### src/rtl/dmem_if.sv
// Data-memory bus interface between the cpu MEM stage and a valid/ready bus.
// Turns a held load/store request into one bus transaction and stalls the cpu until it completes.
module dmem_if #(
   parameter int XLEN    = 32,
   parameter int TIMEOUT = 255
) (
   input  logic            clock,
   input  logic            reset,
   input  logic            mem_load,
   input  logic            mem_store,
   input  logic [XLEN-1:0] address,
   input  logic [XLEN-1:0] store_data,
   output logic [XLEN-1:0] load_data,
   output logic            stall,
   output logic            bus_valid,
   input  logic            bus_ready,
   output logic            bus_we,
   output logic [XLEN-1:0] bus_addr,
   output logic [XLEN-1:0] bus_wdata,
   input  logic            bus_rsp_valid,
   input  logic [XLEN-1:0] bus_rdata,
   output logic            fault_align,
   output logic            fault_timeout
);

   localparam int CW = $clog2(TIMEOUT + 1);

   typedef enum logic [1:0] {IDLE, REQ, RESP, DONE} state_t;

   state_t        state;
   state_t        state_nx;
   logic [CW-1:0] cnt;
   logic          req;
   logic          aligned;
   logic          accept;
   logic          misalign;
   logic          expire;
   logic          abort;

   // NOTE: every signal gets a default before the case so no path leaves it unassigned (no latches).
   always_comb begin
      state_nx = state;
      req      = mem_load | mem_store;
      aligned  = (address[1:0] == 2'b00);
      accept   = 1'b0;
      misalign = 1'b0;
      abort    = 1'b0;
      expire   = (cnt >= CW'(TIMEOUT - 1));
      case (state)
         IDLE: begin
            accept   = req & aligned;
            misalign = req & ~aligned;
            if (accept) state_nx = REQ;
         end
         REQ: begin
            // A handshake in the final counted cycle wins over the timeout.
            if (bus_ready) begin
               state_nx = RESP;
            end else if (expire) begin
               abort    = 1'b1;
               state_nx = DONE;
            end
         end
         RESP: begin
            if (bus_rsp_valid) begin
               state_nx = DONE;
            end else if (expire) begin
               abort    = 1'b1;
               state_nx = DONE;
            end
         end
         DONE:    state_nx = IDLE;
         default: state_nx = IDLE;
      endcase
      stall = accept | (state == REQ) | (state == RESP);
   end

   // NOTE: sequential state uses non-blocking assignments so every register samples pre-edge values.
   always_ff @(posedge clock or negedge reset) begin
      if (!reset) begin
         state <= IDLE;
      end else begin
         state <= state_nx;
      end
   end

   always_ff @(posedge clock or negedge reset) begin
      if (!reset) begin
         load_data     <= '0;
         bus_valid     <= 1'b0;
         bus_we        <= 1'b0;
         bus_addr      <= '0;
         bus_wdata     <= '0;
         fault_align   <= 1'b0;
         fault_timeout <= 1'b0;
         cnt           <= '0;
      end else begin
         fault_align   <= misalign;
         fault_timeout <= abort;

         if (accept) begin
            bus_valid <= 1'b1;
            bus_we    <= mem_store;
            bus_addr  <= address;
            bus_wdata <= store_data;
            cnt       <= '0;
         end else if (state_nx == REQ || state_nx == RESP) begin
            cnt <= cnt + 1'b1;
         end

         if (state == REQ && state_nx != REQ) begin
            bus_valid <= 1'b0;
         end

         // Stores never touch load_data; an aborted read returns zero.
         if (!bus_we) begin
            if (state == RESP && bus_rsp_valid) begin
               load_data <= bus_rdata;
            end else if (abort) begin
               load_data <= '0;
            end
         end
      end
   end

endmodule

### config.mk
export PLATFORM = ihp-sg13g2
export DESIGN_NAME = dmem_if
export DESIGN_NICKNAME = d
export VERILOG_FILES = /design/src/rtl/dmem_if.sv
export SDC_FILE = /design/constraint.sdc
export NUM_CORES = 1
export LEC_CHECK = 0
export BUFFER_PORTS_ARGS = -buffer_cell sg13g2_buf_2
export CORE_ASPECT_RATIO = 0.5
export CORE_MARGIN = 20
export CORE_UTILIZATION = 53
export DETAILED_ROUTE_END_ITERATION = 8
export PLACE_DENSITY = 0.88
export SYNTH_ARGS = -nofsm -noshare
export SYNTH_HDL_FRONTEND = slang
export SYNTH_SLANG_ARGS = --single-unit
export TNS_END_PERCENT = 100
### constraint.sdc
create_clock -name clock -period 2.1 [get_ports clock]
set_input_delay 0.42 -clock clock [delete_from_list [all_inputs] [get_ports clock]]
set_output_delay 0.42 -clock clock [all_outputs]
set_load 0.01 [all_outputs]
==> impl_metrics.json, run 1 <==
{
  "grt_pass1_vias": 3561,
  "yosysTopAreaCellShare_pct": 66.34,
  "antenna_found_initial": 0,
  "die_x_um": 215.1,
  "clkPwrFrac_pct": 21.2,
  "dp_hpwl_um": 14980,
  "worst_slew_pin_slew_ns": 0.3295,
  "fin_crit_ns": 1.585,
  "fin_setup_tns_ns": 0,
  "cts_hold_buf": 0,
  "drive_gt1_share_pct": 39.38,
  "cts_root_buf": "buf_8",
  "start_util_pct": 55.91,
  "ys.warnings.count": 1,
  "grt_util_metal3_pct": 11.58,
  "grt_usage_pct": 9.155,
  "yosys.area_share.simple_pct": 9.314,
  "p_leak_nw": 325.9,
  "synth.distinct_cells": 26,
  "cp-start-kind": "flop",
  "ys.flop_type": "dfrbpq_1",
  "synth_cells": 331,
  "fin_skew_ns": 0.005916,
  "critical_path_buf_inv_count": 2,
  "reg2reg_slack_ns": 0.52,
  "taps": 0,
  "grt_most_used_layer": "Metal2",
  "routedWlPerCell_um": 33.00,
  "synth_comb_area_leader": "multiplexers",
  "vdd_drop_max_v": 0.008396,
  "cp.arrival_ns": 1.77,
  "yosysTopAreaCell": "dfrbpq_1",
  "worstSetupPathType": "reg -> reg",
  "clock_path_buffers": 2,
  "reg2reg_to": "load_data[5]",
  "die-area_um2": 27430,
  "ios": 203,
  "combPwrFrac_pct": 23.8,
  "drc": 0,
  "synth_seq_area_share_pct": 66.34,
  "cp_top_family": "simple AND/OR/NAND/NOR gates",
  "synth_compound_area_share_pct": 7.438,
  "max-cap-violations": 0,
  "holdCritStartpoint": "bus_addr[1]",
  "crit_path_end_kind": "flop",
  "clkTransAtPathRegs_ns": 0.03,
  "via_count": 3388,
  "fillers": 573,
  "synth.net_count": 433,
  "insertedDiodeCount": 0,
  "yosys-top-cells-area": "dfrbpq_1, mux2_1, a21o_1, and2_1, nand3_1",
  "min_delay_path_depth": 1,
  "drt-total-wl_um": 19110,
  "final_common_cell": "buf_2",
  "cp.depth": 7,
  "syn_area_per_cell_um2": 24.54,
  "cp_common_cell": "a21o_1",
  "die_h_um": 127.5,
  "p_int_mw": 6.313,
  "min_to": "bus_addr[1]",
  "synth_area_um2": 8123,
  "post-route-period-util_pct": 75.48,
  "drtPass1Iterations": 4,
  "slew_headroom_pct": 86.86,
  "gp_congestion": 0.5250,
  "status": "complete, but fails checks",
  "finalSetupViolCount": 0,
  "fin_nets": 681,
  "powerDensity_nw_per_um2": 745.0,
  "pwr-share-seq_pct": 55.0,
  "violations": "fanout limit",
  "grt_pass1_wl_um": 27480,
  "grtUsagemetal4_pct": 0.2329,
  "cts_sinks": 110,
  "r2r-start": "cnt[2]",
  "synth_mux_area_share_pct": 14.07,
  "grt_setup_unrepaired": "no",
  "grt_max_degree": 17,
  "cts_tree": "built",
  "grt_overflow": 0,
  "cts_max_level": 4,
  "synth_seq_cells": 110,
  "max_freq_mhz": 630.9,
  "post-cts-setup-buffers": 0,
  "worstPathRequired_ns": 2.28,
  "syn_to_final_growth_pct": 33.64,
  "critPathMaxFanout": 7,
  "port_buffers": 202,
  "core-area_um2": 14530,
  "slew_violations": 0,
  "final_cell_mix": "buf_2, dfrbpq_1, mux2_1",
  "hp-class": "reg -> reg",
  "fp-row-count": 22,
  "synth-xor-area-share_pct": 0,
  "clk_latency_ns": 0.30,
  "drtIter0Drc": 190,
  "cts.repair.resized": 0,
  "r2r_cells": 7,
  "cp_cell_sequence": "nand3_1 > nor2_1 > nand2b_1 > a21o_1 > buf_2 > buf_1 > a21o_1",
  "slowest_stage": "a21o_1",
  "cp_slowest_stage_delay_ns": 0.23,
  "cts_buffers": 17,
  "postRouteAntennaNets": 0,
  "finalHoldViolCount": 0,
  "vias_per_cell": 5.851,
  "total_power_mw": 8.087,
  "fanout_violations": 1,
  "p_switching_mw": 1.774,
  "metal2_usage_pct": 26.77,
  "swShare_pct": 21.93
}
## routing by layer
layer | vias up | share of wire, % | routed length, µm
Metal3 | 69 | 35 | 6664
Metal1 | 1725 | - | -
Metal4 | 0 | 1.9 | 363
Metal5 | - | 0 | 0
Metal2 | 1594 | 63 | 12080
## sequential cells by signal, summed over array words and instances (netlist names)
name           cells
state              2
bus_wdata         32
bus_addr          32
fault_align        1
fault_timeout      1
bus_we             1
bus_valid          1
cnt                8
load_data         32
## how the worst max path moves through the flow
stage | slack [ns] | startpoint | end
2_1_floorplan | 0.87 | mem_load | bus_we
3_3_place_gp | 0.55 | bus_rsp_valid | load_data[16]
6_report | 0.52 | cnt[2] | load_data[5]
5_1_grt | 0.38 | cnt[2] | load_data[5]
4_1_cts | 0.51 | cnt[2] | load_data[5]
3_5_place_dp | 0.44 | bus_rsp_valid | load_data[5]
## kinds of logic (layout without fill, tap and decap cells)
kind of cell,Yosys count,count (layout)
simple gates,84,84
compound gates,50,50
flops,110,110
mux,63,63
buf+inv,24,272
## metrics by stage
step / hold slack [ns] / area, µm² / worst slack (ns) / std cells / utilization (%)
global route: 0.2837 / 10860 / 0.3806 / 579 / 74.71
finish: 0.2779 / 10860 / 0.5150 / 579 / 74.71
CTS: 0.2786 / 10860 / 0.5067 / 579 / 74.71
detailed placement: 0.2663 / 10100 / 0.4382 / 560 / 69.48
global placement: 0.2628 / 10080 / 0.5478 / 558 / 69.38
floorplan: 0.2811 / 8123 / 0.8730 / 331 / -
## layout make-up
cell class	instances	area (µm²)	area share, %
flip-flops and latches	110	5389	49.64
multi-input cells	197	2504	23.07
clock buffers	17	749.3	6.903
repair buffers	246	2165	19.94
clock inverters	2	10.89	0.1003
inverters	7	38.10	0.3510
## worst reg2reg max path: stages (launching register included)
cell      delay (ns)
dfrbpq_1        0.22
nand3_1         0.20
nor2_1          0.17
nand2b_1        0.21
a21o_1          0.23
buf_2           0.15
buf_1           0.14
a21o_1          0.14
## synth_stat cells (2+ instances only)
library cell  instances
nor3_1                5
mux2_1               63
buf_8                 3
buf_1                 6
a21oi_1               2
nand2_1              10
o21ai_1               6
dfrbpq_1            110
nand2b_1              4
nor2_1                6
and2_1               37
buf_2                 7
a21o_1               41
nand3_1              10
inv_1                 7
or2_1                 3
nor4_1                2
## power groups by stage
stage / registers, mW / clock network [mW] / logic, mW
2_1_floorplan: 4.58 / 0 / 0.763
3_3_place_gp: 4.43 / 0 / 1.87
3_5_place_dp: 4.46 / 0 / 1.92
4_1_cts: 4.45 / 1.74 / 1.95
5_1_grt: 4.51 / 1.81 / 2.08
6_report: 4.45 / 1.71 / 1.92
No activity file was read; power rests on OpenSTA's default activity.
==> run 2: changes to the inputs <==
Settings changed: ABC_AREA set to 1, CORE_UTILIZATION 53 to 44, PLACE_DENSITY 0.88 to 0.78.
Clock period 2.1 ns to 1.3 ns, I/O delays scaled along.
==> run 2 against run 1 <==
Net effect:
- the flow still finishes with violations (fanout limit)
- hold slack worse by 0.14 ns
- critical endpoint is now stall
- core utilization is 11 points lower
- clock power is 63% higher
- setup slack worse by 0.44 ns
- clock skew hardly changed
- total power is 65% higher
==> impl_metrics.json, run 2 <==
{
  "cp-start-kind": "flop",
  "clock_path_buffers": 2,
  "ys.flop_type": "dfrbpq_1",
  "dp_hpwl_um": 15670,
  "finalHoldViolCount": 0,
  "grt_setup_unrepaired": "yes",
  "worst_slew_pin_slew_ns": 0.2345,
  "reg2reg_slack_ns": 0.15,
  "cts_tree": "built",
  "synth.distinct_cells": 18,
  "yosysTopAreaCellShare_pct": 66.58,
  "min_to": "load_data[17]",
  "cp.arrival_ns": 0.96,
  "final_common_cell": "buf_2",
  "r2r-start": "cnt[1]",
  "hp-class": "in -> reg",
  "drt-total-wl_um": 19070,
  "fin_skew_ns": 0.005799,
  "r2r_cells": 11,
  "setup_ws_ns": 0.07743,
  "synth_area_um2": 8094,
  "yosysTopAreaCell": "dfrbpq_1",
  "drc": 0,
  "place_ws_ns": 0.06007,
  "fin_nets": 736,
  "grt_overflow": 0,
  "gp_congestion": 0.5298,
  "grt_max_degree": 17,
  "final_util_pct": 63.52,
  "total_power_mw": 13.35,
  "fanout_violations": 1,
  "fin_hold_ws_ns": 0.1362,
  "seqCellArea_um2": 5389,
  "slew_violations": 0,
  "yosys-top-cells-area": "dfrbpq_1, mux2_1, nand2_1, o21ai_1, inv_1",
  "start_util_pct": 46.59,
  "port_buffers": 202,
  "fp-row-count": 24,
  "core-area_um2": 17370,
  "cts_buffers": 17,
  "drive_gt1_share_pct": 38.33,
  "die_h_um": 135.9,
  "finalSetupViolCount": 0,
  "via_count": 3443,
  "fin_setup_tns_ns": 0,
  "multi_input_area_um2": 2288,
  "ios": 203,
  "max_freq_mhz": 818.0,
  "reg2reg_to": "load_data[2]",
  "status": "complete, but fails checks",
  "stdcell_count": 634,
  "dpl-instance-area_um2": 10250,
  "post-route-period-util_pct": 94.04,
  "cts_sinks": 110,
  "cts_hold_buf": 0,
  "slew_headroom_pct": 90.65,
  "worstSetupPathType": "reg -> out",
  "cts_root_buf": "buf_8",
  "critPathMaxFanout": 3,
  "worstPathRequired_ns": 1.04,
  "violations": "fanout limit",
  "p_leak_nw": 487.1,
  "powerDensity_nw_per_um2": 1210,
  "top_regs": "bus_addr (32), bus_wdata (32), load_data (32)",
  "grt_pass1_wl_um": 27790,
  "clkTransAtPathRegs_ns": 0.03,
  "fillers": 833,
  "fin_crit_ns": 1.223,
  "grt_pass1_vias": 3740,
  "die-area_um2": 31500,
  "dp_cells": 613,
  "yosysMostFrequentCell": "dfrbpq_1",
  "vdd_drop_max_v": 0.008914,
  "holdCritStartpoint": "bus_rdata[17]",
  "min_delay_path_depth": 3,
  "drtIter0Drc": 192,
  "drtPass1Iterations": 4,
  "fin_area_um2": 11040,
  "synth.net_count": 480,
  "grt_usage_pct": 7.873,
  "crit_path_end_kind": "output pin",
  "die_x_um": 231.8,
  "postRouteAntennaNets": 0,
  "routedWlPerCell_um": 30.08,
  "insertedDiodeCount": 0,
  "syn_area_per_cell_um2": 21.41,
  "cts_max_level": 4,
  "max-cap-violations": 0,
  "synth_seq_cells": 110,
  "syn_to_final_growth_pct": 36.36,
  "taps": 0,
  "ys.warnings.count": 1,
  "clk_latency_ns": 0.30,
  "synth_cells": 378,
  "vias_per_cell": 5.431,
  "synth_seq_area_share_pct": 66.58,
  "antenna_found_initial": 0,
  "final_cell_mix": "buf_2, dfrbpq_1, nand2_1",
  "synth_common_cells": "dfrbpq_1, nand2_1, mux2_1, inv_1, o21ai_1"
}
run 2: cell types whose count changed in the layout (fill, tap and decap cells not counted), moves of 4 or more:
cell	delta
a21o_1	-41
buf_4	+8
nand3_1	-4
buf_8	+4
a21oi_1	+4
nor2b_1	+4
inv_1	+41
buf_1	-5
and2_1	-37
nand2_1	+57
o21ai_1	+30
run 2: kinds of logic (layout without fill, tap and decap cells):
kind of cell           Yosys count  after routing  share of synthesized area, %
AND/OR/NAND/NOR                100            100                         9.572
flip-flops                     110            110                         66.58
AO/OA/AOI/OAI                   42             42                         4.707
multiplexers                    62             62                         13.90
buffers and inverters           64            320                         5.245
run 2: what timing repair did:
| action | in CTS | in global routing |
|---|---|---|
| setup buffers | 0 | 2 |
| setup endpoints to repair | 0 | 14 |
| hold endpoints to repair | 0 | 0 |
| resized for setup | 0 | 3 |
run 2: worst max-delay path by stage:
stage	startpoint	endpoint	slack [ns]	depth (start not counted)
floorplan	address[0]	cnt[1]	0.28	7
global placement	address[0]	bus_addr[24]	0.08	7
detailed placement	address[0]	bus_addr[27]	0.06	7
CTS	state[0]	stall	0.01	5
global route	state[1]	stall	-0.002	5
finish	state[1]	stall	0.08	5
run 2: routing by layer:
layer / global-route usage (%) / routed length (µm) / up-vias
Metal1: - / - / 1823
Metal2: 22.39 / 11990 / 1586
Metal3: 10.62 / 6813 / 34
Metal4: 0.1891 / 264 / 0
Metal5: 0 / 0 / -
run 2: cell type report:
type	count	area share (%)
inverter	48	2.367
clock inverter	2	0.09864
clock buffer	17	6.789
sequential	110	48.82
multi-input combinational	204	20.73
timing repair buffer	253	21.19
run 2: worst max-delay path, stage by stage, from the launching register on:
cell	delay, ns
dfrbpq_1	0.20
nor2_1	0.09
nand3_1	0.13
nand2_1	0.08
buf_1	0.09
buf_2	0.08
run 2: where the power goes:
| part | internal (mW) | switching [mW] | total (mW) |
|---|---|---|---|
| combinational | 1.71 | 1.52 | 3.23 |
| sequential | 6.77 | 0.569 | 7.34 |
| clock | 1.85 | 0.932 | 2.78 |
| total | 10.3 | 3.02 | 13.3 |
==> run 3: changes to the inputs <==
Settings changed: CORE_UTILIZATION 44 to 49, PLACE_DENSITY 0.78 to 0.82.
Clock period 1.3 ns to 1.4 ns, I/O delays scaled along.
==> run 3 against run 2 <==
Net effect:
- the run still ends with fanout limit unresolved
- total power shrank 7.8%
- clock skew fell by 0.0012 ns
- critical path depth is 1 lower
==> impl_metrics.json, run 3 (synthesis results as in run 2) <==
{
  "syn_to_final_growth_pct": 34.72,
  "clock_path_buffers": 2,
  "p_switching_mw": 2.772,
  "drt-total-wl_um": 18480,
  "grt_usage_pct": 8.360,
  "drtPass1Iterations": 4,
  "final_cell_mix": "buf_2, dfrbpq_1, nand2_1",
  "die_h_um": 130.9,
  "worst_slew_pin_slew_ns": 0.2417,
  "clkTransAtPathRegs_ns": 0.03,
  "setup_ws_ns": 0.2033,
  "vdd_drop_max_v": 0.01588,
  "postRouteAntennaNets": 0,
  "cp_top_family": "simple AND/OR/NAND/NOR gates",
  "p_leak_nw": 400.3,
  "grt_pass1_wl_um": 27100,
  "drtIter0Drc": 189,
  "stdcell_count": 630,
  "min_to": "load_data[26]",
  "r2r_cells": 10,
  "top_regs": "bus_addr (32), bus_wdata (32), load_data (32)",
  "slew_violations": 0,
  "antenna_found_initial": 0,
  "critical_path_buf_inv_count": 1,
  "dp_hpwl_um": 15290,
  "status": "complete, but fails checks",
  "slew_headroom_pct": 90.36,
  "grt_setup_unrepaired": "no",
  "drive_gt1_share_pct": 36.51,
  "cts.repair.resized": 0,
  "cp.depth": 4,
  "worstPathRequired_ns": 1.12,
  "taps": 0,
  "cts_hold_buf": 0,
  "combPwrFrac_pct": 24.0,
  "finalHoldViolCount": 0,
  "grt_overflow": 0,
  "cts_sinks": 110,
  "final_common_cell": "buf_2",
  "critPathMaxFanout": 3,
  "post-route-period-util_pct": 85.48,
  "die-area_um2": 29020,
  "worstSetupPathType": "reg -> out",
  "max_freq_mhz": 835.6,
  "core-area_um2": 15770,
  "place_ws_ns": 0.1031,
  "die_x_um": 221.8,
  "fin_hold_ws_ns": 0.1599,
  "start_util_pct": 51.31,
  "cp_cell_sequence": "nor2_1 > nand3_1 > nand2_1 > buf_2",
  "hp-class": "in -> reg",
  "finalSetupViolCount": 0,
  "fin_area_um2": 10900,
  "crit_path_end_kind": "output pin",
  "insertedDiodeCount": 0,
  "violations": "fanout limit",
  "dpl-instance-area_um2": 10140,
  "grt_pass1_vias": 3660,
  "port_buffers": 202,
  "fin_skew_ns": 0.004611,
  "via_count": 3398,
  "holdCritStartpoint": "bus_rdata[26]",
  "r2r-start": "cnt[1]",
  "clkPwrFrac_pct": 20.9,
  "cts_root_buf": "buf_8",
  "dp_cells": 611,
  "cp_slowest_stage_delay_ns": 0.19,
  "clk_latency_ns": 0.29,
  "fin_nets": 732,
  "post-cts-setup-buffers": 0,
  "min_delay_path_depth": 3,
  "fp-row-count": 23,
  "fanout_violations": 1,
  "grt_max_degree": 17,
  "p_int_mw": 9.537,
  "vias_per_cell": 5.394,
  "cp-start-kind": "flop",
  "cp.arrival_ns": 0.92,
  "cts_buffers": 17,
  "max-cap-violations": 0,
  "gp_congestion": 0.4857,
  "drc": 0,
  "cts_tree": "built",
  "slowest_stage": "dfrbpq_1",
  "powerDensity_nw_per_um2": 1129,
  "fin_setup_tns_ns": 0,
  "routedWlPerCell_um": 29.33,
  "reg2reg_slack_ns": 0.25,
  "ios": 203,
  "pwr-share-seq_pct": 55.1,
  "fin_crit_ns": 1.197,
  "cts_max_level": 4,
  "reg2reg_to": "load_data[16]",
  "swShare_pct": 22.52
}
run 3: cell types whose count changed in the layout (fill, tap and decap cells not counted), sizes merged:
cell / previous run / this run
buf: 270 / 266
run 3: worst max path at each step:
stage	slack [ns]	end	startpoint
global route	0.13	stall	state[0]
finish	0.20	stall	state[0]
floorplan	0.36	cnt[1]	address[0]
global placement	0.13	bus_wdata[10]	mem_load
CTS	0.20	stall	state[0]
detailed placement	0.10	bus_wdata[10]	mem_store
run 3: final cells by class:
cell class	instances	area [µm²]
Clock inverter	2	10.89
Timing Repair Buffer	249	2214
Multi-Input combinational cell	204	2281
Fill cell	690	4870
Clock buffer	17	749.3
Inverter	48	261.3
Sequential cell	110	5389
run 3: stage by stage:
step,power (mW),util (%)
final,12.31,69.13
after global routing,12.82,69.13
after detailed placement,9.817,64.31
after CTS,12.42,69.13
after floorplan,8.160,-
after global placement,9.705,64.31
run 3: worst min-delay path: stages:
cell,delay [ns]
buf_2,0.06
inv_1,0.03
o21ai_1,0.05
run 3: power by group through the flow:
stage / logic [mW] / clock network [mW] / registers (mW)
2_1_floorplan: 1.15 / 0 / 7.02
3_3_place_gp: 2.91 / 0 / 6.80
3_5_place_dp: 3.00 / 0 / 6.82
4_1_cts: 3.01 / 2.61 / 6.80
5_1_grt: 3.21 / 2.72 / 6.89
6_report: 2.95 / 2.57 / 6.79
run 3: layer usage:
metal / GRT usage (%) / vias up / routed length (µm)
Metal1: - / 1813 / -
Metal2: 23.24 / 1536 / 11460
Metal3: 11.17 / 49 / 6498
Metal4: 0.4083 / 0 / 513
Metal5: 0 / - / 0
